$ cat src/rtl/dilithium_vy_sequencer.sv
// VERIFY-job sequencer for one dilithium core: fetches pk/sig/msg words from a buffer and streams them.
// Optional core_start-to-result cycle counter enabled by defining DILITHIUM_SEQ_CYCLES_EN.

// state      | meaning
// S_IDLE     | waiting for a job request (req_ready=1)
// S_START    | core_start pulse, first buffer read issued
// S_STREAM   | fetching words and streaming them to the core
// S_WAIT_RES | all words accepted, waiting for the core result
// S_DONE     | one-cycle done pulse
module dilithium_vy_sequencer #(
  parameter int W  = 64,
  parameter int AW = 16
) (
  input  logic          clk,
  input  logic          rst_n,
  input  logic          req_valid,
  output logic          req_ready,
  input  logic [AW-1:0] req_base,
  input  logic [2:0]    req_sec_lvl,
  output logic          rd_en,
  output logic [AW-1:0] rd_addr,
  input  logic [W-1:0]  rd_data,
  output logic          core_start,
  output logic [1:0]    core_mode,
  output logic [2:0]    core_sec_lvl,
  output logic          core_valid_i,
  output logic [W-1:0]  core_data_i,
  input  logic          core_ready_i,
  input  logic          core_valid_o,
  input  logic [W-1:0]  core_data_o,
  output logic          core_ready_o,
  output logic          done,
  output logic          accept,
  output logic          err,
  output logic [31:0]   cycles
);

  localparam logic [1:0] VERIFY_MODE = 2'd2;

  typedef enum logic [2:0] {S_IDLE, S_START, S_STREAM, S_WAIT_RES, S_DONE} state_t;
  typedef enum logic [3:0] {F_RHO, F_C, F_Z, F_T1, F_MLEN, F_MLEN_WAIT, F_MSG, F_H, F_END} field_t;

  state_t        state, state_nxt;
  field_t        field;
  logic [29:0]   fcnt;
  logic [AW-1:0] addr;
  logic [2:0]    sec_lvl_r;
  logic          accept_r, err_r;
  logic          rd_valid;
  logic [W-1:0]  fifo_mem [2];
  logic          wr_ptr, rd_ptr;
  logic [1:0]    occ;
  logic [2:0]    pending;
  logic [29:0]   z_len, t1_len, h_len, msg_words;
  logic          legal_lvl, fetch_ok, fifo_empty, fire, push, pop, last_word;
  logic          unused_core_data;

  assign legal_lvl = (req_sec_lvl == 3'b010) || (req_sec_lvl == 3'b011) || (req_sec_lvl == 3'b101);
  assign unused_core_data = ^core_data_o[W-1:1];

  always_comb begin
    z_len  = 30'd288;
    t1_len = 30'd160;
    h_len  = 30'd11;
    case (sec_lvl_r)
      3'b011: begin z_len = 30'd400; t1_len = 30'd240; h_len = 30'd8;  end
      3'b101: begin z_len = 30'd560; t1_len = 30'd320; h_len = 30'd11; end
      default: ;
    endcase
  end

  // mlen is a byte count; the message occupies ceil(mlen/8) words
  assign msg_words = 30'(({1'b0, rd_data[31:0]} + 33'd7) >> 3);

  // Reads return after exactly one cycle, so at most one read is ever in flight
  assign pending    = {1'b0, occ} + {2'b00, rd_valid};
  assign fetch_ok   = ((state == S_START) || (state == S_STREAM)) &&
                      (field != F_MLEN_WAIT) && (field != F_END);
  assign rd_en      = fetch_ok && (pending < 3'd2);
  assign rd_addr    = addr;

  assign fifo_empty   = (occ == 2'd0);
  assign core_valid_i = (state == S_STREAM) && (!fifo_empty || rd_valid);
  assign core_data_i  = !core_valid_i ? '0 : (fifo_empty ? rd_data : fifo_mem[rd_ptr]);
  assign fire         = core_valid_i && core_ready_i;
  // Returning data bypasses the FIFO only when it is empty and the core takes it right away
  assign push         = rd_valid && !(fifo_empty && core_ready_i);
  assign pop          = fire && !fifo_empty;
  assign last_word    = fire && (field == F_END) && (pending == 3'd1);

  always_ff @(posedge clk or negedge rst_n) begin
    if (!rst_n) state <= S_IDLE;
    else        state <= state_nxt;
  end

  always_comb begin
    state_nxt    = state;
    req_ready    = 1'b0;
    core_start   = 1'b0;
    core_ready_o = 1'b0;
    done         = 1'b0;
    case (state)
      S_IDLE: begin
        req_ready = 1'b1;
        if (req_valid) state_nxt = legal_lvl ? S_START : S_DONE;
      end
      S_START: begin
        core_start = 1'b1;
        state_nxt  = S_STREAM;
      end
      S_STREAM: begin
        if (last_word) state_nxt = S_WAIT_RES;
      end
      S_WAIT_RES: begin
        core_ready_o = 1'b1;
        if (core_valid_o) state_nxt = S_DONE;
      end
      S_DONE: begin
        done      = 1'b1;
        state_nxt = S_IDLE;
      end
      default: state_nxt = S_IDLE;
    endcase
  end

  // Fetch side: field tracker with a per-field down-counter, terminal count at 1
  always_ff @(posedge clk or negedge rst_n) begin
    if (!rst_n) begin
      field <= F_END;
      fcnt  <= '0;
      addr  <= '0;
    end else if (state == S_IDLE && req_valid) begin
      field <= F_RHO;
      fcnt  <= 30'd4;
      addr  <= req_base;
    end else if (rd_en) begin
      addr <= addr + AW'(1);
      if (fcnt == 30'd1) begin
        case (field)
          F_RHO:   begin field <= F_C;    fcnt <= 30'd4;  end
          F_C:     begin field <= F_Z;    fcnt <= z_len;  end
          F_Z:     begin field <= F_T1;   fcnt <= t1_len; end
          F_T1:    begin field <= F_MLEN; fcnt <= 30'd1;  end
          F_MLEN:  field <= F_MLEN_WAIT;
          F_MSG:   begin field <= F_H;    fcnt <= h_len;  end
          default: field <= F_END;
        endcase
      end else begin
        fcnt <= fcnt - 30'd1;
      end
    end else if (field == F_MLEN_WAIT) begin
      // rd_data holds the mlen word during this single bubble cycle
      if (msg_words == 30'd0) begin
        field <= F_H;
        fcnt  <= h_len;
      end else begin
        field <= F_MSG;
        fcnt  <= msg_words;
      end
    end
  end

  always_ff @(posedge clk or negedge rst_n) begin
    if (!rst_n) rd_valid <= 1'b0;
    else        rd_valid <= rd_en;
  end

  always_ff @(posedge clk or negedge rst_n) begin
    if (!rst_n) begin
      occ    <= '0;
      wr_ptr <= 1'b0;
      rd_ptr <= 1'b0;
    end else if (state == S_IDLE) begin
      occ    <= '0;
      wr_ptr <= 1'b0;
      rd_ptr <= 1'b0;
    end else begin
      if (push) wr_ptr <= ~wr_ptr;
      if (pop)  rd_ptr <= ~rd_ptr;
      occ <= occ + {1'b0, push} - {1'b0, pop};
    end
  end

  always_ff @(posedge clk) begin
    if (push) fifo_mem[wr_ptr] <= rd_data;
  end

  always_ff @(posedge clk or negedge rst_n) begin
    if (!rst_n) begin
      sec_lvl_r <= '0;
      accept_r  <= 1'b0;
      err_r     <= 1'b0;
    end else if (state == S_IDLE && req_valid) begin
      sec_lvl_r <= req_sec_lvl;
      accept_r  <= 1'b0;
      err_r     <= !legal_lvl;
    end else if (state == S_WAIT_RES && core_valid_o) begin
      accept_r  <= ~core_data_o[0];
    end
  end

  assign core_mode    = VERIFY_MODE;
  assign core_sec_lvl = sec_lvl_r;
  assign accept       = accept_r;
  assign err          = err_r;

`ifdef DILITHIUM_SEQ_CYCLES_EN
  logic [31:0] cyc_cnt;

  // Counts every cycle after core_start up to and including the capture cycle
  always_ff @(posedge clk or negedge rst_n) begin
    if (!rst_n) begin
      cyc_cnt <= '0;
    end else if ((state == S_IDLE && req_valid) || core_start) begin
      cyc_cnt <= '0;
    end else if ((state == S_STREAM || state == S_WAIT_RES) && cyc_cnt != 32'hFFFF_FFFF) begin
      cyc_cnt <= cyc_cnt + 32'd1;
    end
  end

  assign cycles = cyc_cnt;
`else
  assign cycles = '0;
`endif

endmodule

$ cat config.mk
export PLATFORM = ihp-sg13g2
export DESIGN_NAME = dilithium_vy_sequencer
export DESIGN_NICKNAME = d
export VERILOG_FILES = /design/src/rtl/dilithium_vy_sequencer.sv
export SDC_FILE = /design/constraint.sdc
export NUM_CORES = 1
export LEC_CHECK = 0
export BUFFER_PORTS_ARGS = -buffer_cell sg13g2_buf_2
export CAP_MARGIN = 20
export CORE_ASPECT_RATIO = 0.75
export CORE_UTILIZATION = 57
export CTS_BUF_LIST = sg13g2_buf_8
export CTS_CLUSTER_DIAMETER = 200
export CTS_CLUSTER_SIZE = 7
export DETAILED_ROUTE_END_ITERATION = 12
export PLACE_DENSITY = 0.84
export SYNTH_ARGS = -nofsm -noshare
export SYNTH_HDL_FRONTEND = slang
export SYNTH_SLANG_ARGS = --single-unit
$ cat constraint.sdc
create_clock -name clk -period 2.75 [get_ports clk]
set_clock_uncertainty 0.1 [all_clocks]
set_input_delay 0.825 -clock clk [delete_from_list [all_inputs] [get_ports clk]]
set_output_delay 0.825 -clock clk [all_outputs]
set_load 0.1 [all_outputs]
$ cat ihp-sg13g2_excerpts/config.mk
# Some lines of ihp-sg13g2/config.mk
# The design's config.mk overrides what is set with ?=.
export DONT_USE_CELLS += \
sg13g2_lgcp_1 \
sg13g2_sighold \
sg13g2_slgcp_1 \
sg13g2_dfrbp_2
export MIN_ROUTING_LAYER    ?= Metal2
export MAX_ROUTING_LAYER    ?= Metal5
$ cat ihp-sg13g2_excerpts/tech.lef
# Some lines of ihp-sg13g2/lef/sg13g2_tech.lef
LAYER Metal1
  TYPE ROUTING ;
  DIRECTION HORIZONTAL ;
  PITCH 0.42 ;
  WIDTH 0.16 ;
END Metal1
LAYER Metal2
  TYPE ROUTING ;
  DIRECTION VERTICAL ;
  PITCH 0.48 ;
  WIDTH 0.20 ;
END Metal2
LAYER Metal3
  TYPE ROUTING ;
  DIRECTION HORIZONTAL ;
  PITCH 0.42 ;
  WIDTH 0.20 ;
END Metal3
LAYER Metal4
  TYPE ROUTING ;
  DIRECTION VERTICAL ;
  PITCH 0.48 ;
  WIDTH 0.20 ;
END Metal4
LAYER Metal5
  TYPE ROUTING ;
  DIRECTION HORIZONTAL ;
  PITCH 0.42 ;
  WIDTH 0.20 ;
END Metal5
# Some lines of ihp-sg13g2/lef/sg13g2_stdcell.lef
SITE CoreSite
  CLASS CORE ;
  SIZE 0.48 BY 3.78 ;
END CoreSite
$ cat ihp-sg13g2_excerpts/setRC.tcl
# Some lines of ihp-sg13g2/setRC.tcl
# kohm/um and pF/um, for estimates until the routed wires are extracted.
set_layer_rc -layer Metal2 -resistance 2.53519E-03 -capacitance 1.69121E-04
set_layer_rc -layer Metal3 -resistance 1.54329E-03 -capacitance 1.82832E-04
set_layer_rc -layer Metal4 -resistance 6.31424E-04 -capacitance 1.66454E-04
set_layer_rc -layer Metal5 -resistance 6.84051E-04 -capacitance 8.57431E-05
set_wire_rc -signal -resistance 2.07259E-03 -capacitance 1.73072E-04
set_wire_rc -clock -resistance 2.48603E-03 -capacitance 1.44812E-04
$ cat ihp-sg13g2_excerpts/cells.lib
/* Parts of the Liberty data used for synthesis and timing (excerpt, values as in the source). It
   holds, for a selection of cell families, the type with the most total area after synthesis of the
   first run. Some cells of the worst setup path after layout of the first run are included. Delay
   tables are given for some arcs of that path, cut to the rows and columns near its slews and
   loads. Everything else is left out. */
/* ihp-sg13g2/lib/sg13g2_stdcell_typ_1p20V_25C.lib */
library (sg13g2_stdcell_typ_1p20V_25C) {
  delay_model : table_lookup;
  capacitive_load_unit (1,pf);
  leakage_power_unit : "1pW";
  time_unit : "1ns";
  voltage_unit : "1V";
  nom_temperature : 25;
  nom_voltage : 1.2;
  operating_conditions (sg13g2_stdcell_typ_1p20V_25C) {
    process : 1;
    temperature : 25;
    voltage : 1.2;
  }
  lu_table_template (TIMING_DELAY_7x7ds1) {
    variable_1 : input_net_transition;
    variable_2 : total_output_net_capacitance;
  }
  cell (sg13g2_a21oi_1) {
    area : 9.072;
    cell_leakage_power : 114.477;
    pin (Y) {
      direction : "output";
      function : "!((A1*A2)+B1)";
      max_capacitance : 0.3;
      timing () {
        related_pin : "A2";
        timing_sense : negative_unate;
        timing_type : combinational;
        cell_rise (TIMING_DELAY_7x7ds1) {
          index_1 ("0.0186, 0.0966");
          index_2 ("0.0234, 0.039, 0.0648");
          values ( \
            "0.186451, 0.276798, 0.42621", \
            "0.219637, 0.310125, 0.459486" \
          );
        }
      }
    }
    pin (A1) {
      direction : "input";
      capacitance : 0.00301392;
    }
    pin (A2) {
      direction : "input";
      capacitance : 0.00304949;
    }
    pin (B1) {
      direction : "input";
      capacitance : 0.00287829;
    }
  }
  cell (sg13g2_buf_16) {
    area : 45.36;
    pin (X) {
      direction : "output";
      function : "A";
      max_capacitance : 4.8;
      timing () {
        related_pin : "A";
        timing_sense : positive_unate;
        timing_type : combinational;
        cell_rise (TIMING_DELAY_7x7ds1) {
          index_1 ("0.174, 0.3294");
          index_2 ("0.001, 0.3744, 0.624");
          values ( \
            "0.118026, 0.195208, 0.238981", \
            "0.153532, 0.234971, 0.278392" \
          );
        }
      }
    }
    pin (A) {
      direction : "input";
      capacitance : 0.0170499;
    }
  }
  cell (sg13g2_dfrbpq_1) {
    area : 48.9888;
    cell_leakage_power : 510.516;
    pin (Q) {
      direction : "output";
      function : "IQ";
      max_capacitance : 0.3;
      timing () {
        related_pin : "CLK";
        timing_sense : non_unate;
        timing_type : rising_edge;
        cell_rise (TIMING_DELAY_7x7ds1) {
          index_1 ("0.0186, 0.0966, 0.174");
          index_2 ("0.0234, 0.039");
          values ( \
            "0.221556, 0.264872", \
            "0.259702, 0.303134", \
            "0.28525, 0.328671" \
          );
        }
      }
    }
    pin (CLK) {
      direction : "input";
      capacitance : 0.00276968;
    }
    pin (D) {
      direction : "input";
      capacitance : 0.00141962;
    }
    pin (RESET_B) {
      direction : "input";
      capacitance : 0.00508666;
    }
    ff (IQ,IQN) {
      clear : "RESET_B'";
      clocked_on : "CLK";
      next_state : "D";
    }
  }
  cell (sg13g2_mux2_1) {
    area : 18.144;
    cell_leakage_power : 246.339;
    pin (X) {
      direction : "output";
      function : "(!S*A0)+(S*A1)";
      max_capacitance : 0.3;
    }
    pin (A0) {
      direction : "input";
      capacitance : 0.00278055;
    }
    pin (A1) {
      direction : "input";
      capacitance : 0.00288461;
    }
    pin (S) {
      direction : "input";
      capacitance : 0.00505031;
    }
  }
  cell (sg13g2_nand2_1) {
    area : 7.2576;
    cell_leakage_power : 81.2456;
    pin (Y) {
      direction : "output";
      function : "!(A*B)";
      max_capacitance : 0.3;
      timing () {
        related_pin : "A";
        timing_sense : negative_unate;
        timing_type : combinational;
        cell_fall (TIMING_DELAY_7x7ds1) {
          index_1 ("0.0966, 0.174, 0.3294");
          index_2 ("0.001, 0.0234");
          values ( \
            "0.0529312, 0.165599", \
            "0.0657727, 0.201198", \
            "0.083334, 0.257155" \
          );
        }
      }
    }
    pin (A) {
      direction : "input";
      capacitance : 0.00288593;
    }
    pin (B) {
      direction : "input";
      capacitance : 0.00297812;
    }
  }
  cell (sg13g2_or2_2) {
    area : 10.8864;
    pin (X) {
      direction : "output";
      function : "(A+B)";
      max_capacitance : 0.6;
      timing () {
        related_pin : "A";
        timing_sense : positive_unate;
        timing_type : combinational;
        cell_rise (TIMING_DELAY_7x7ds1) {
          index_1 ("0.0966, 0.174");
          index_2 ("0.001, 0.0468");
          values ( \
            "0.108122, 0.1805", \
            "0.136502, 0.211023" \
          );
        }
      }
    }
    pin (A) {
      direction : "input";
      capacitance : 0.00245609;
    }
    pin (B) {
      direction : "input";
      capacitance : 0.00228363;
    }
  }
}
; Use of the excerpt's cells after synthesis of the first run
[synth_cell_usage]
columns = lib_cell, count, area_um2
row1 = dfrbpq_1, 191, 9356.9
row2 = mux2_1, 192, 3483.6
row3 = nand2_1, 199, 1444.3
row4 = a21oi_1, 96, 870.9
row5 = buf_16, 1, 45.4
row6 = other types (34), 546, 5382.4
row7 = total, 1225, 20583.5

; Slew, load and delay along the final worst setup path of the first run
; Loads are pin plus wire capacitance. Wire resistance can move a delay away from a plain table lookup.
[layout_path_start]
path_type = reg-to-output
launch_clk_at_ns = 0.3014
[layout_path_arcs]
columns = lib_cell, pins, edge_in_out, input_wire_delay_ns, input_transition_ns, output_load_pF, cell_delay_ns
row1 = dfrbpq_1, CLK -> Q, rise -> rise, 0.0000, 0.0271, 0.0355, 0.2592
row2 = or2_2, A -> X, rise -> rise, 0.0001, 0.1491, 0.0412, 0.1914
row3 = buf_2, A -> X, rise -> rise, 0.0010, 0.0956, 0.0487, 0.1661
row4 = buf_1, A -> X, rise -> rise, 0.0017, 0.1062, 0.0302, 0.1707
row5 = buf_1, A -> X, rise -> rise, 0.0003, 0.1293, 0.0283, 0.1720
row6 = nand2_1, A -> Y, rise -> fall, 0.0002, 0.1217, 0.0054, 0.0806
row7 = a21oi_1, A2 -> Y, fall -> rise, 0.0000, 0.0585, 0.0234, 0.2032
row8 = buf_16, A -> X, rise -> rise, 0.0005, 0.2141, 0.1093, 0.1485
[layout_path_end]
arrival_time_ns = 1.7002
required_ns = 1.8250
setup_slack_ns = 0.1248

==> results of run 1 <==
## Yosys cell counts (3+ instances only)
| cell | count | area [µm²] |
|---|---|---|
| nor3_2 | 3 | 49.0 |
| and3_1 | 7 | 88.9 |
| xor2_1 | 15 | 218 |
| a21o_1 | 10 | 127 |
| nor2_2 | 3 | 32.7 |
| or2_1 | 5 | 45.4 |
| buf_8 | 7 | 165 |
| nand2_1 | 199 | 1440 |
| dfrbpq_1 | 191 | 9360 |
| a21oi_1 | 96 | 871 |
| nor4_2 | 5 | 109 |
| mux2_1 | 192 | 3480 |
| nor2_1 | 44 | 319 |
| nor2b_1 | 18 | 163 |
| nor4_1 | 9 | 98.0 |
| a221oi_1 | 6 | 87.1 |
| and2_1 | 16 | 145 |
| nand2b_1 | 10 | 90.7 |
| a22oi_1 | 24 | 260 |
| xnor2_1 | 36 | 523 |
| buf_4 | 10 | 145 |
| inv_1 | 25 | 136 |
| buf_2 | 22 | 200 |
| nor3_1 | 20 | 181 |
| o21ai_1 | 82 | 744 |
| nand4_1 | 19 | 207 |
| nand3_1 | 21 | 191 |
| or4_1 | 3 | 43.5 |
| buf_1 | 109 | 791 |
| and4_1 | 8 | 116 |
## metrics by stage
stage / cell area, µm² / hold WS, ns / utilization / cells
after floorplan: 21700 / 0.163 / - / 1385
after global placement: 23800 / 0.180 / 0.669 / 1528
after detailed placement: 23800 / 0.186 / 0.669 / 1528
after CTS: 25000 / 0.198 / 0.702 / 1578
after global routing: 25000 / 0.217 / 0.702 / 1578
final: 25000 / 0.198 / 0.702 / 1578
## critical path: cells and delay by family, from the launching register on
kind	cells	cell delay, ns
flops	1	0.26
compound gates	1	0.20
buf+inv	4	0.66
simple gates	2	0.27
## cells by family (layout without fill, tap and decap cells)
group                  after synthesis  after routing  share of synthesized area
AND/OR/NAND/NOR                    396            396                      0.165
buffers and inverters              174            367                     0.0720
AO/OA/AOI/OAI                      219            219                      0.102
multiplexers                       192            192                      0.169
XOR/XNOR                            51             51                     0.0360
other                                2            162                   0.000705
flip-flops                         191            191                      0.455
## worst paths after layout
| path | from | to | slack (ns) | depth (start not counted) |
|---|---|---|---|---|
| max in group asynchronous | rst_n | occ[0] | 1.29 | 3 |
| worst min register to register | fifo_mem[1][19] | fifo_mem[1][19] | 0.20 | 2 |
| worst max register to register | fcnt[19] | fcnt[10] | 0.43 | 8 |
| worst min-delay path | fifo_mem[1][19] | fifo_mem[1][19] | 0.20 | 2 |
| worst max-delay path | occ[0] | core_data_i[10] | 0.12 | 7 |
| min in group asynchronous | rst_n | fcnt[4] | 0.68 | 1 |
## sequential cells by signal, indices dropped and copies added, names as in the netlist
name / cells
accept: 1
core_sec_lvl: 3
err: 1
fcnt: 30
field: 4
fifo_mem: 128
occ: 2
rd_addr: 16
rd_ptr: 1
rd_valid: 1
state: 3
wr_ptr: 1
## power groups by stage
stage	Clock (mW)	Combinational [mW]	Sequential, mW
final	2.10	7.03	6.33
after global routing	2.22	7.49	6.43
after CTS	2.11	6.99	6.32
after detailed placement	0	6.94	6.34
after global placement	0	6.78	6.26
after floorplan	0	4.94	6.57
## placed cells by master (no fill, tap or decap), types with 25 or more instances in the layout
cell type,count
a21oi_1,95
buf_1,102
buf_16,25
buf_2,161
buf_8,52
dfrbpq_1,191
inv_1,26
mux2_1,192
nand2_1,199
nor2_1,43
o21ai_1,82
tiehi,129
tielo,33
xnor2_1,36
## routing by layer
layer,share of wire,track usage
Metal5,0.00067,0
Metal4,0.035,0.00175
Metal3,0.42,0.177
Metal2,0.54,0.296
## area by class of cell
type	count	share of cell area
tie cells	162	0.0470
inverters	25	0.00545
repair buffers	292	0.137
clock inverters	1	0.000218
flip-flops and latches	191	0.374
clock buffers	49	0.0462
multi-input cells	858	0.390
## timing repair
action | 4_1_cts | 5_1_grt
endpoints found under the setup margin | 0 | 44
resized for setup | 0 | 4
setup buffers | 0 | 0
==> flow_summary_export.csv, run 1 <==
group,metric,value,unit
run_status,run_status,"finished, violations left",
run_status,violations,"fanout limit",
detailed_routing,metal4_length,1570,µm
floorplanning,die_w,254,µm
clock_network,clockBufferDepth,3,
global_routing,grt_usage,0.115,
worst_hold_path,hold_path.class,"flip-flop to flip-flop",
floorplanning,num_rows,43,
worst_setup_path,worst_path_most_repeated_cell,"buf_1",
global_routing,grt_pass1_wl,68400,µm
clock_network,htreeDepth,5,
clock_network,cts_tree,"built",
finish,fin_nets,1731,
clock_network,cts_buffers,49,
timing,slew-limit-headroom,0.824,
worst_setup_path,critPathSlowestCell,"dfrbpq_1",
floorplanning,tapCellCount,0,
clock_network,clk_latency,0.31,ns
detailed_routing,metal3_length,19100,µm
worst_setup_path,critPathKind,"flip-flop to output pin",
finish,n_fill_cell,1603,
power_and_ir_drop,switching_share,0.374,
worst_setup_path,end_kind,"output pin",
global_routing,grt_pass1_vias,9699,
power_and_ir_drop,p_sw,5.78,mW
placed_design,dpl.hpwl,35300,µm
detailed_routing,drt-vias-per-instance,6.04,
floorplanning,die_y,200,µm
placed_design,portBuffers,179,
floorplanning,core,35600,µm²
power_and_ir_drop,p_clk_frac,0.136,
timing,drv_fanout,1,
timing,finalSetupTns,0,ns
detailed_routing,drc,0,
timing,setup_viol,0,
detailed_routing,drtAntennaViolNets,0,
synth,ys_seq_area_frac,0.455,
worst_setup_path,critical_path.max_stage_delay,0.26,ns
global_routing,grt_max_degree,17,
global_routing,antenna_found_initial,0,
timing,maxSlewViolCount,0,
timing,fin_ws,0.125,ns
finish,syn2layout_area_growth,21.4,%
floorplanning,io_pins,277,
finish,multi_input_area,9740,µm²
finish,layout-drive-gt1-share,0.163,
power_and_ir_drop,total_power,15.5,mW
worst_setup_path,crit_fanout,8,
timing,clock.fmax,381,MHz
synth,syn_area,20600,µm²
detailed_routing,routed_wl,45000,µm
detailed_routing,wl_metal2,24300,µm
power_and_ir_drop,p_comb_frac,0.455,
timing,rsz0062_at_grt,"false",
timing,finalCritPeriodShare,0.955,
clock_network,cts_root_buffer,"buf_8",
synth,ys.flop_type,"dfrbpq_1",
power_and_ir_drop,p_int,9.68,mW
synth,synthDistinctLibCells,39,
synth,ys_ff_latch,191,
clock_network,cts_sinks,191,
detailed_routing,post_drt_wl_per_cell,28.5,µm
timing,finalHoldViolCount,0,
worst_setup_path,worstPathArrival,1.70,ns
detailed_routing,initialDrtViolationCount,531,
global_routing,gr-total-overflow,0,
clock_network,path_clk_slew,0.03,ns
placed_design,dp_slack,0.306,ns
clock_network,ctsHoldBuffers,0,
floorplanning,die-area,50800,µm²
detailed_routing,first_pass_iters,4,
finish,seq_area,9360,µm²
power_and_ir_drop,ir_drop,10.5,mV
detailed_routing,vias,9538,
power_and_ir_drop,power_density,619,nW/µm²
power_and_ir_drop,pwr-share-seq,0.409,
synth,postSynthAreaPerCell,16.8,µm²
job,max_cap_viol_count,0,
power_and_ir_drop,leakage,858,nW
worst_setup_path,cp.required,1.83,ns
worst_setup_path,path_cells,"or2_2 > buf_2 > buf_1 > buf_1 > nand2_1 > a21oi_1 > buf_16",
floorplanning,initial_utilization,0.579,
timing,finalCriticalPeriod,2.63,ns
synth,yosys_warnings,1,
synth,syn-instance-count,1225,
worst_setup_path,start_kind,"flip-flop",
finish,diodes,0,
timing,worst_pin_slew,0.441,ns
placed_design,gp_congestion,0.563,
Note: power is estimated with default switching activity, not from simulation.
==> run 2: changes to the inputs <==
CELL_PAD_IN_SITES_DETAIL_PLACEMENT = 1   (was default)
CELL_PAD_IN_SITES_GLOBAL_PLACEMENT = 1   (was default)
CORE_UTILIZATION = 45   (was 57)
PLACE_DENSITY = default   (was 0.84)
PLACE_DENSITY_LB_ADDON = 0.1   (was default)
==> run 2 against run 1 <==
  * The run still ends with fanout limit unresolved
  * Sequential share of layout area is 0.11 points lower
  * Combinational power is 1% higher
  * Via count is 2.7% lower
  * Wire length is 4.4% higher
  * Fmax is 2.2% higher
  * Cell count is 0.19% higher
  * First-iteration DRC count is 29% lower
  * Critical path type unchanged
  * Critical endpoint is now core_data_i[36]
  * Largest cell class unchanged
==> flow_summary_export.csv, run 2 (same netlist as run 1, synthesis figures left out) <==
group,metric,value,unit
worst_hold_path,whs_path_depth,2,
worst_setup_path,end_kind,"output pin",
power_and_ir_drop,power_density,620,nW/µm²
timing,finalSetupTns,0,ns
timing,finalCritPeriodShare,0.934,
placed_design,portBuffers,179,
clock_network,cts_root_buffer,"buf_8",
global_routing,grt_usage,0.0987,
global_routing,gr-total-overflow,0,
timing,fin_ws,0.182,ns
placed_design,place_area,23800,µm²
finish,regMostFlops,"fifo_mem",
floorplanning,tapCellCount,0,
detailed_routing,drt-vias-per-instance,5.87,
finish,largest_reg_flops,128,
finish,multi_input_area,9740,µm²
clock_network,cts_sinks,191,
clock_network,cts_buffers,49,
finish,seq_area,9360,µm²
worst_setup_path,rr_worst_depth,9,
job,max_cap_viol_count,0,
placed_design,numPlacedInstances,1530,
global_routing,grt-busiest-layer,"Metal2",
finish,final_common_cell,"nand2_1",
run_status,run_status,"finished, violations left",
clock_network,htreeDepth,5,
power_and_ir_drop,pwr-share-seq,0.405,
finish,stdcell_count,1581,
clock_network,path_clk_slew,0.03,ns
finish,layout_common_cells,"nand2_1, mux2_1, dfrbpq_1, buf_2, tiehi",
detailed_routing,first_pass_iters,4,
detailed_routing,routed_wl,47000,µm
floorplanning,core,44700,µm²
floorplanning,die-area,62100,µm²
detailed_routing,initialDrtViolationCount,379,
timing,setup_viol,0,
power_and_ir_drop,switching_share,0.372,
clock_network,ctsHoldBuffers,0,
placed_design,dpl.hpwl,37200,µm
timing,clock.fmax,389,MHz
finish,layout-drive-gt1-share,0.174,
clock_network,clockBufferDepth,3,
global_routing,grt_pass1_wl,71900,µm
floorplanning,num_rows,48,
worst_setup_path,critPathKind,"flip-flop to output pin",
finish,syn2layout_area_growth,21.8,%
power_and_ir_drop,ir_drop,36.8,mV
power_and_ir_drop,p_int,9.76,mW
floorplanning,initial_utilization,0.461,
floorplanning,die_y,220,µm
worst_setup_path,worstPathArrival,1.64,ns
detailed_routing,post_drt_wl_per_cell,29.8,µm
worst_setup_path,cp.required,1.83,ns
global_routing,antenna_found_initial,0,
timing,maxSlewViolCount,0,
detailed_routing,vias,9279,
power_and_ir_drop,p_clk_frac,0.137,
timing,worst_pin_slew,0.359,ns
placed_design,dp_slack,0.256,ns
timing,drv_fanout,1,
global_routing,grt_pass1_vias,10200,
run_status,violations,"fanout limit",
worst_hold_path,hold_path.class,"flip-flop to flip-flop",
timing,finalCriticalPeriod,2.57,ns
power_and_ir_drop,total_power,15.5,mW
timing,holdWs,0.189,ns
timing,slew-limit-headroom,0.857,
worst_setup_path,crit_fanout,8,
global_routing,use_metal3,0.163,
global_routing,grt_use_metal2,0.239,
placed_design,gp_congestion,0.549,
worst_setup_path,start_kind,"flip-flop",
finish,n_fill_cell,2926,
finish,fin_nets,1734,
finish,stdcell_area,25100,µm²
floorplanning,die_w,282,µm
clock_network,cts_tree,"built",
power_and_ir_drop,p_comb_frac,0.458,
detailed_routing,drc,0,
power_and_ir_drop,leakage,1250,nW
detailed_routing,drtAntennaViolNets,0,
timing,finalHoldViolCount,0,
floorplanning,io_pins,277,
global_routing,use_metal4,0.000423,
power_and_ir_drop,p_sw,5.77,mW
global_routing,grt_max_degree,17,
finish,final_util,0.561,
finish,diodes,0,
clock_network,clk_latency,0.31,ns
==> run 2: changes by cell type in the layout (fill, tap and decap cells not counted), sizes merged <==
cell and delta:
buf +3
==> run 2: metal layers <==
metal   part of all wire  routed length [µm]
Metal2              0.53               24900
Metal3              0.46               21500
Metal5                 0                   0
Metal4             0.013                 599
==> run 2: what timing repair did <==
| item | in CTS | in global routing |
|---|---|---|
| pin swaps | 1 | 1 |
| gates resized for setup | 5 | 10 |
| endpoints found under the setup margin | 29 | 38 |
| setup buffers | 1 | 0 |
==> run 2: final timing paths <==
| check | startpoint | end | slack (ns) |
|---|---|---|---|
| worst max register to register | field[3] | fcnt[17] | 0.70 |
| min in group asynchronous | rst_n | fcnt[17] | 0.66 |
| max in group asynchronous | rst_n | fcnt[28] | 1.30 |
| worst min-delay path | fifo_mem[1][30] | fifo_mem[1][30] | 0.19 |
| worst min register to register | fifo_mem[1][30] | fifo_mem[1][30] | 0.19 |
| worst max-delay path | occ[1] | core_data_i[36] | 0.18 |
==> run 2: worst max-delay path: stages (launching register included) <==
cell      delay (ns)
dfrbpq_1        0.26
or2_2           0.18
buf_1           0.15
buf_1           0.18
buf_2           0.17
nand2_1         0.07
a21oi_1         0.08
buf_2           0.23
==> run 2: power groups by stage <==
stage / Sequential [mW] / Combinational, mW / Clock (mW)
2_1_floorplan: 6.57 / 4.94 / 0
3_3_place_gp: 6.28 / 6.97 / 0
3_5_place_dp: 6.33 / 7.08 / 0
4_1_cts: 6.30 / 7.15 / 2.14
5_1_grt: 6.41 / 7.64 / 2.25
6_report: 6.29 / 7.12 / 2.12
==> run 2: area by class of cell <==
class,count,share of cell area
tie,162,0.0469
sequential,191,0.373
multi-input combinational,858,0.388
inverter,25,0.00543
clock inverter,1,0.000217
timing repair buffer,295,0.140
clock buffer,49,0.0461
==> run 3: changes to the inputs <==
REMOVE_ABC_BUFFERS = 1   (was default)
==> run 3 against run 2 <==
  * The flow still finishes with violations (fanout limit)
  * Non-clock buffer count rose by 8
  * Setup slack got worse by 0.0037 ns
  * Via count fell by 1.4%
  * Register-to-register slack got worse by 0.20 ns
  * Clock-buffer cell count unchanged
  * Combinational power barely moved
  * Fmax shrank 0.14%
  * Critical endpoint is now core_data_i[17]
  * Highest routed layer unchanged
==> flow_summary_export.csv, run 3 (same netlist as run 1, synthesis figures left out) <==
group,metric,value,unit
global_routing,grt_pass1_wl,71500,µm
global_routing,grt_max_degree,17,
floorplanning,die_y,220,µm
global_routing,gr-total-overflow,0,
detailed_routing,drt-vias-per-instance,5.76,
detailed_routing,vias,9152,
power_and_ir_drop,ir_drop,10.1,mV
placed_design,dpl.hpwl,37200,µm
worst_setup_path,critPathLaunch,"occ[0]",
worst_setup_path,crit_end,"core_data_i[17]",
clock_network,clk_latency,0.31,ns
worst_hold_path,hold_path.class,"flip-flop to flip-flop",
clock_network,path_clk_slew,0.03,ns
clock_network,htreeDepth,5,
floorplanning,die-area,62100,µm²
finish,stdcell_area,25200,µm²
floorplanning,tapCellCount,0,
detailed_routing,metal4_length,223,µm
detailed_routing,routed_wl,46400,µm
placed_design,place_area,24000,µm²
timing,finalSetupTns,0,ns
finish,largest_reg_flops,128,
global_routing,grt_usage,0.0978,
worst_setup_path,r2r_end,"fcnt[11]",
finish,regMostFlops,"fifo_mem",
timing,clock.fmax,389,MHz
worst_setup_path,path_cells,"or2_2 > o21ai_1 > buf_8 > buf_1 > buf_1 > a21oi_1 > buf_2",
detailed_routing,drtAntennaViolNets,0,
worst_setup_path,end_kind,"output pin",
worst_setup_path,r2r-start,"fcnt[19]",
placed_design,gp_congestion,0.516,
placed_design,portBuffers,179,
floorplanning,die_w,282,µm
power_and_ir_drop,power_density,616,nW/µm²
floorplanning,initial_utilization,0.461,
timing,finalCriticalPeriod,2.57,ns
timing,holdWs,0.185,ns
worst_setup_path,start_kind,"flip-flop",
job,max_cap_viol_count,0,
placed_design,dp_slack,0.242,ns
detailed_routing,wl_metal2,24400,µm
worst_setup_path,crit_fanout,8,
timing,drv_fanout,1,
worst_setup_path,worstPathArrival,1.65,ns
finish,layout_common_cells,"nand2_1, mux2_1, dfrbpq_1, buf_2, tiehi",
floorplanning,num_rows,48,
run_status,violations,"fanout limit",
finish,syn2layout_area_growth,22.3,%
timing,slew-limit-headroom,0.829,
worst_setup_path,worst_path_most_repeated_cell,"buf_1",
detailed_routing,initialDrtViolationCount,308,
timing,finalHoldViolCount,0,
clock_network,cts_buffers,49,
clock_network,clockBufferDepth,3,
finish,fin_nets,1742,
worst_setup_path,critPathKind,"flip-flop to output pin",
clock_network,cts_sinks,191,
timing,fin_ws,0.178,ns
finish,final_common_cell,"nand2_1",
detailed_routing,metal3_length,21800,µm
power_and_ir_drop,leakage,1240,nW
timing,worst_pin_slew,0.430,ns
global_routing,grt_pass1_vias,10200,
floorplanning,io_pins,277,
detailed_routing,first_pass_iters,4,
detailed_routing,drc,0,
timing,setup_viol,0,
detailed_routing,post_drt_wl_per_cell,29.2,µm
floorplanning,core,44700,µm²
worst_setup_path,cp.required,1.83,ns
clock_network,cts_tree,"built",
finish,diodes,0,
timing,maxSlewViolCount,0,
finish,layout-drive-gt1-share,0.169,
timing,finalCritPeriodShare,0.935,
global_routing,antenna_found_initial,0,
run_status,run_status,"finished, violations left",
worst_setup_path,r2r_slack,0.50,ns
worst_setup_path,critPathSlowestCell,"dfrbpq_1",
worst_setup_path,critical_path.max_stage_delay,0.24,ns
worst_setup_path,rr_worst_depth,8,
clock_network,cts_root_buffer,"buf_8",
## run 3: changes by cell type in the layout (fill, tap and decap cells not counted), sizes merged
cell,before,now
buf,344,352
## run 3: worst max-delay path: cells and delay by family (launching register included)
family,cells,cell delay [ns]
simple gates,1,0.24
flops,1,0.24
buf+inv,4,0.64
compound gates,2,0.21
## run 3: cell type report
type                       instances  area, µm²
fill                            2937      19500
multi-input combinational        858       9740
sequential                       191       9360
timing repair buffer             303       3610
tie                              162       1180
clock buffer                      49       1160
inverter                          25        136
clock inverter                     1       5.44
## run 3: what timing repair did
item | 4_1_cts | 5_1_grt
endpoints found under the setup margin | 8 | 10
gates resized for setup | 1 | 8
pin swaps | 0 | 1
hold buffers | 0 | 0
setup buffers | 0 | 1
## run 3: per-stage QoR
step | instances | utilization | power, mW
floorplan | 1236 | - | 11.3
global placement | 1538 | 0.537 | 13.3
detailed placement | 1538 | 0.537 | 13.4
CTS | 1588 | 0.563 | 15.6
global route | 1589 | 0.564 | 16.3
finish | 1589 | 0.564 | 15.5
## run 3: per-layer routing
layer | track usage | part of all wire
Metal5 | 0 | 0
Metal4 | 0.000282 | 0.0048
Metal2 | 0.229 | 0.53
Metal3 | 0.168 | 0.47
## run 3: how the worst min path moves through the flow
stage / from / end / slack [ns] / cells past startpoint
after floorplan: fifo_mem[1][18] / fifo_mem[1][18] / 0.16 / 2
after global placement: fifo_mem[1][26] / fifo_mem[1][26] / 0.18 / 2
after detailed placement: fifo_mem[1][18] / fifo_mem[1][18] / 0.18 / 2
after CTS: fifo_mem[1][18] / fifo_mem[1][18] / 0.19 / 2
after global routing: fifo_mem[1][30] / fifo_mem[1][30] / 0.21 / 2
final: fifo_mem[1][18] / fifo_mem[1][18] / 0.18 / 2
## run 3: report_power, final
part	internal (mW)	switching (mW)
Sequential	5.70	0.595
Clock	1.31	0.798
Combinational	2.77	4.35
Total	9.77	5.74
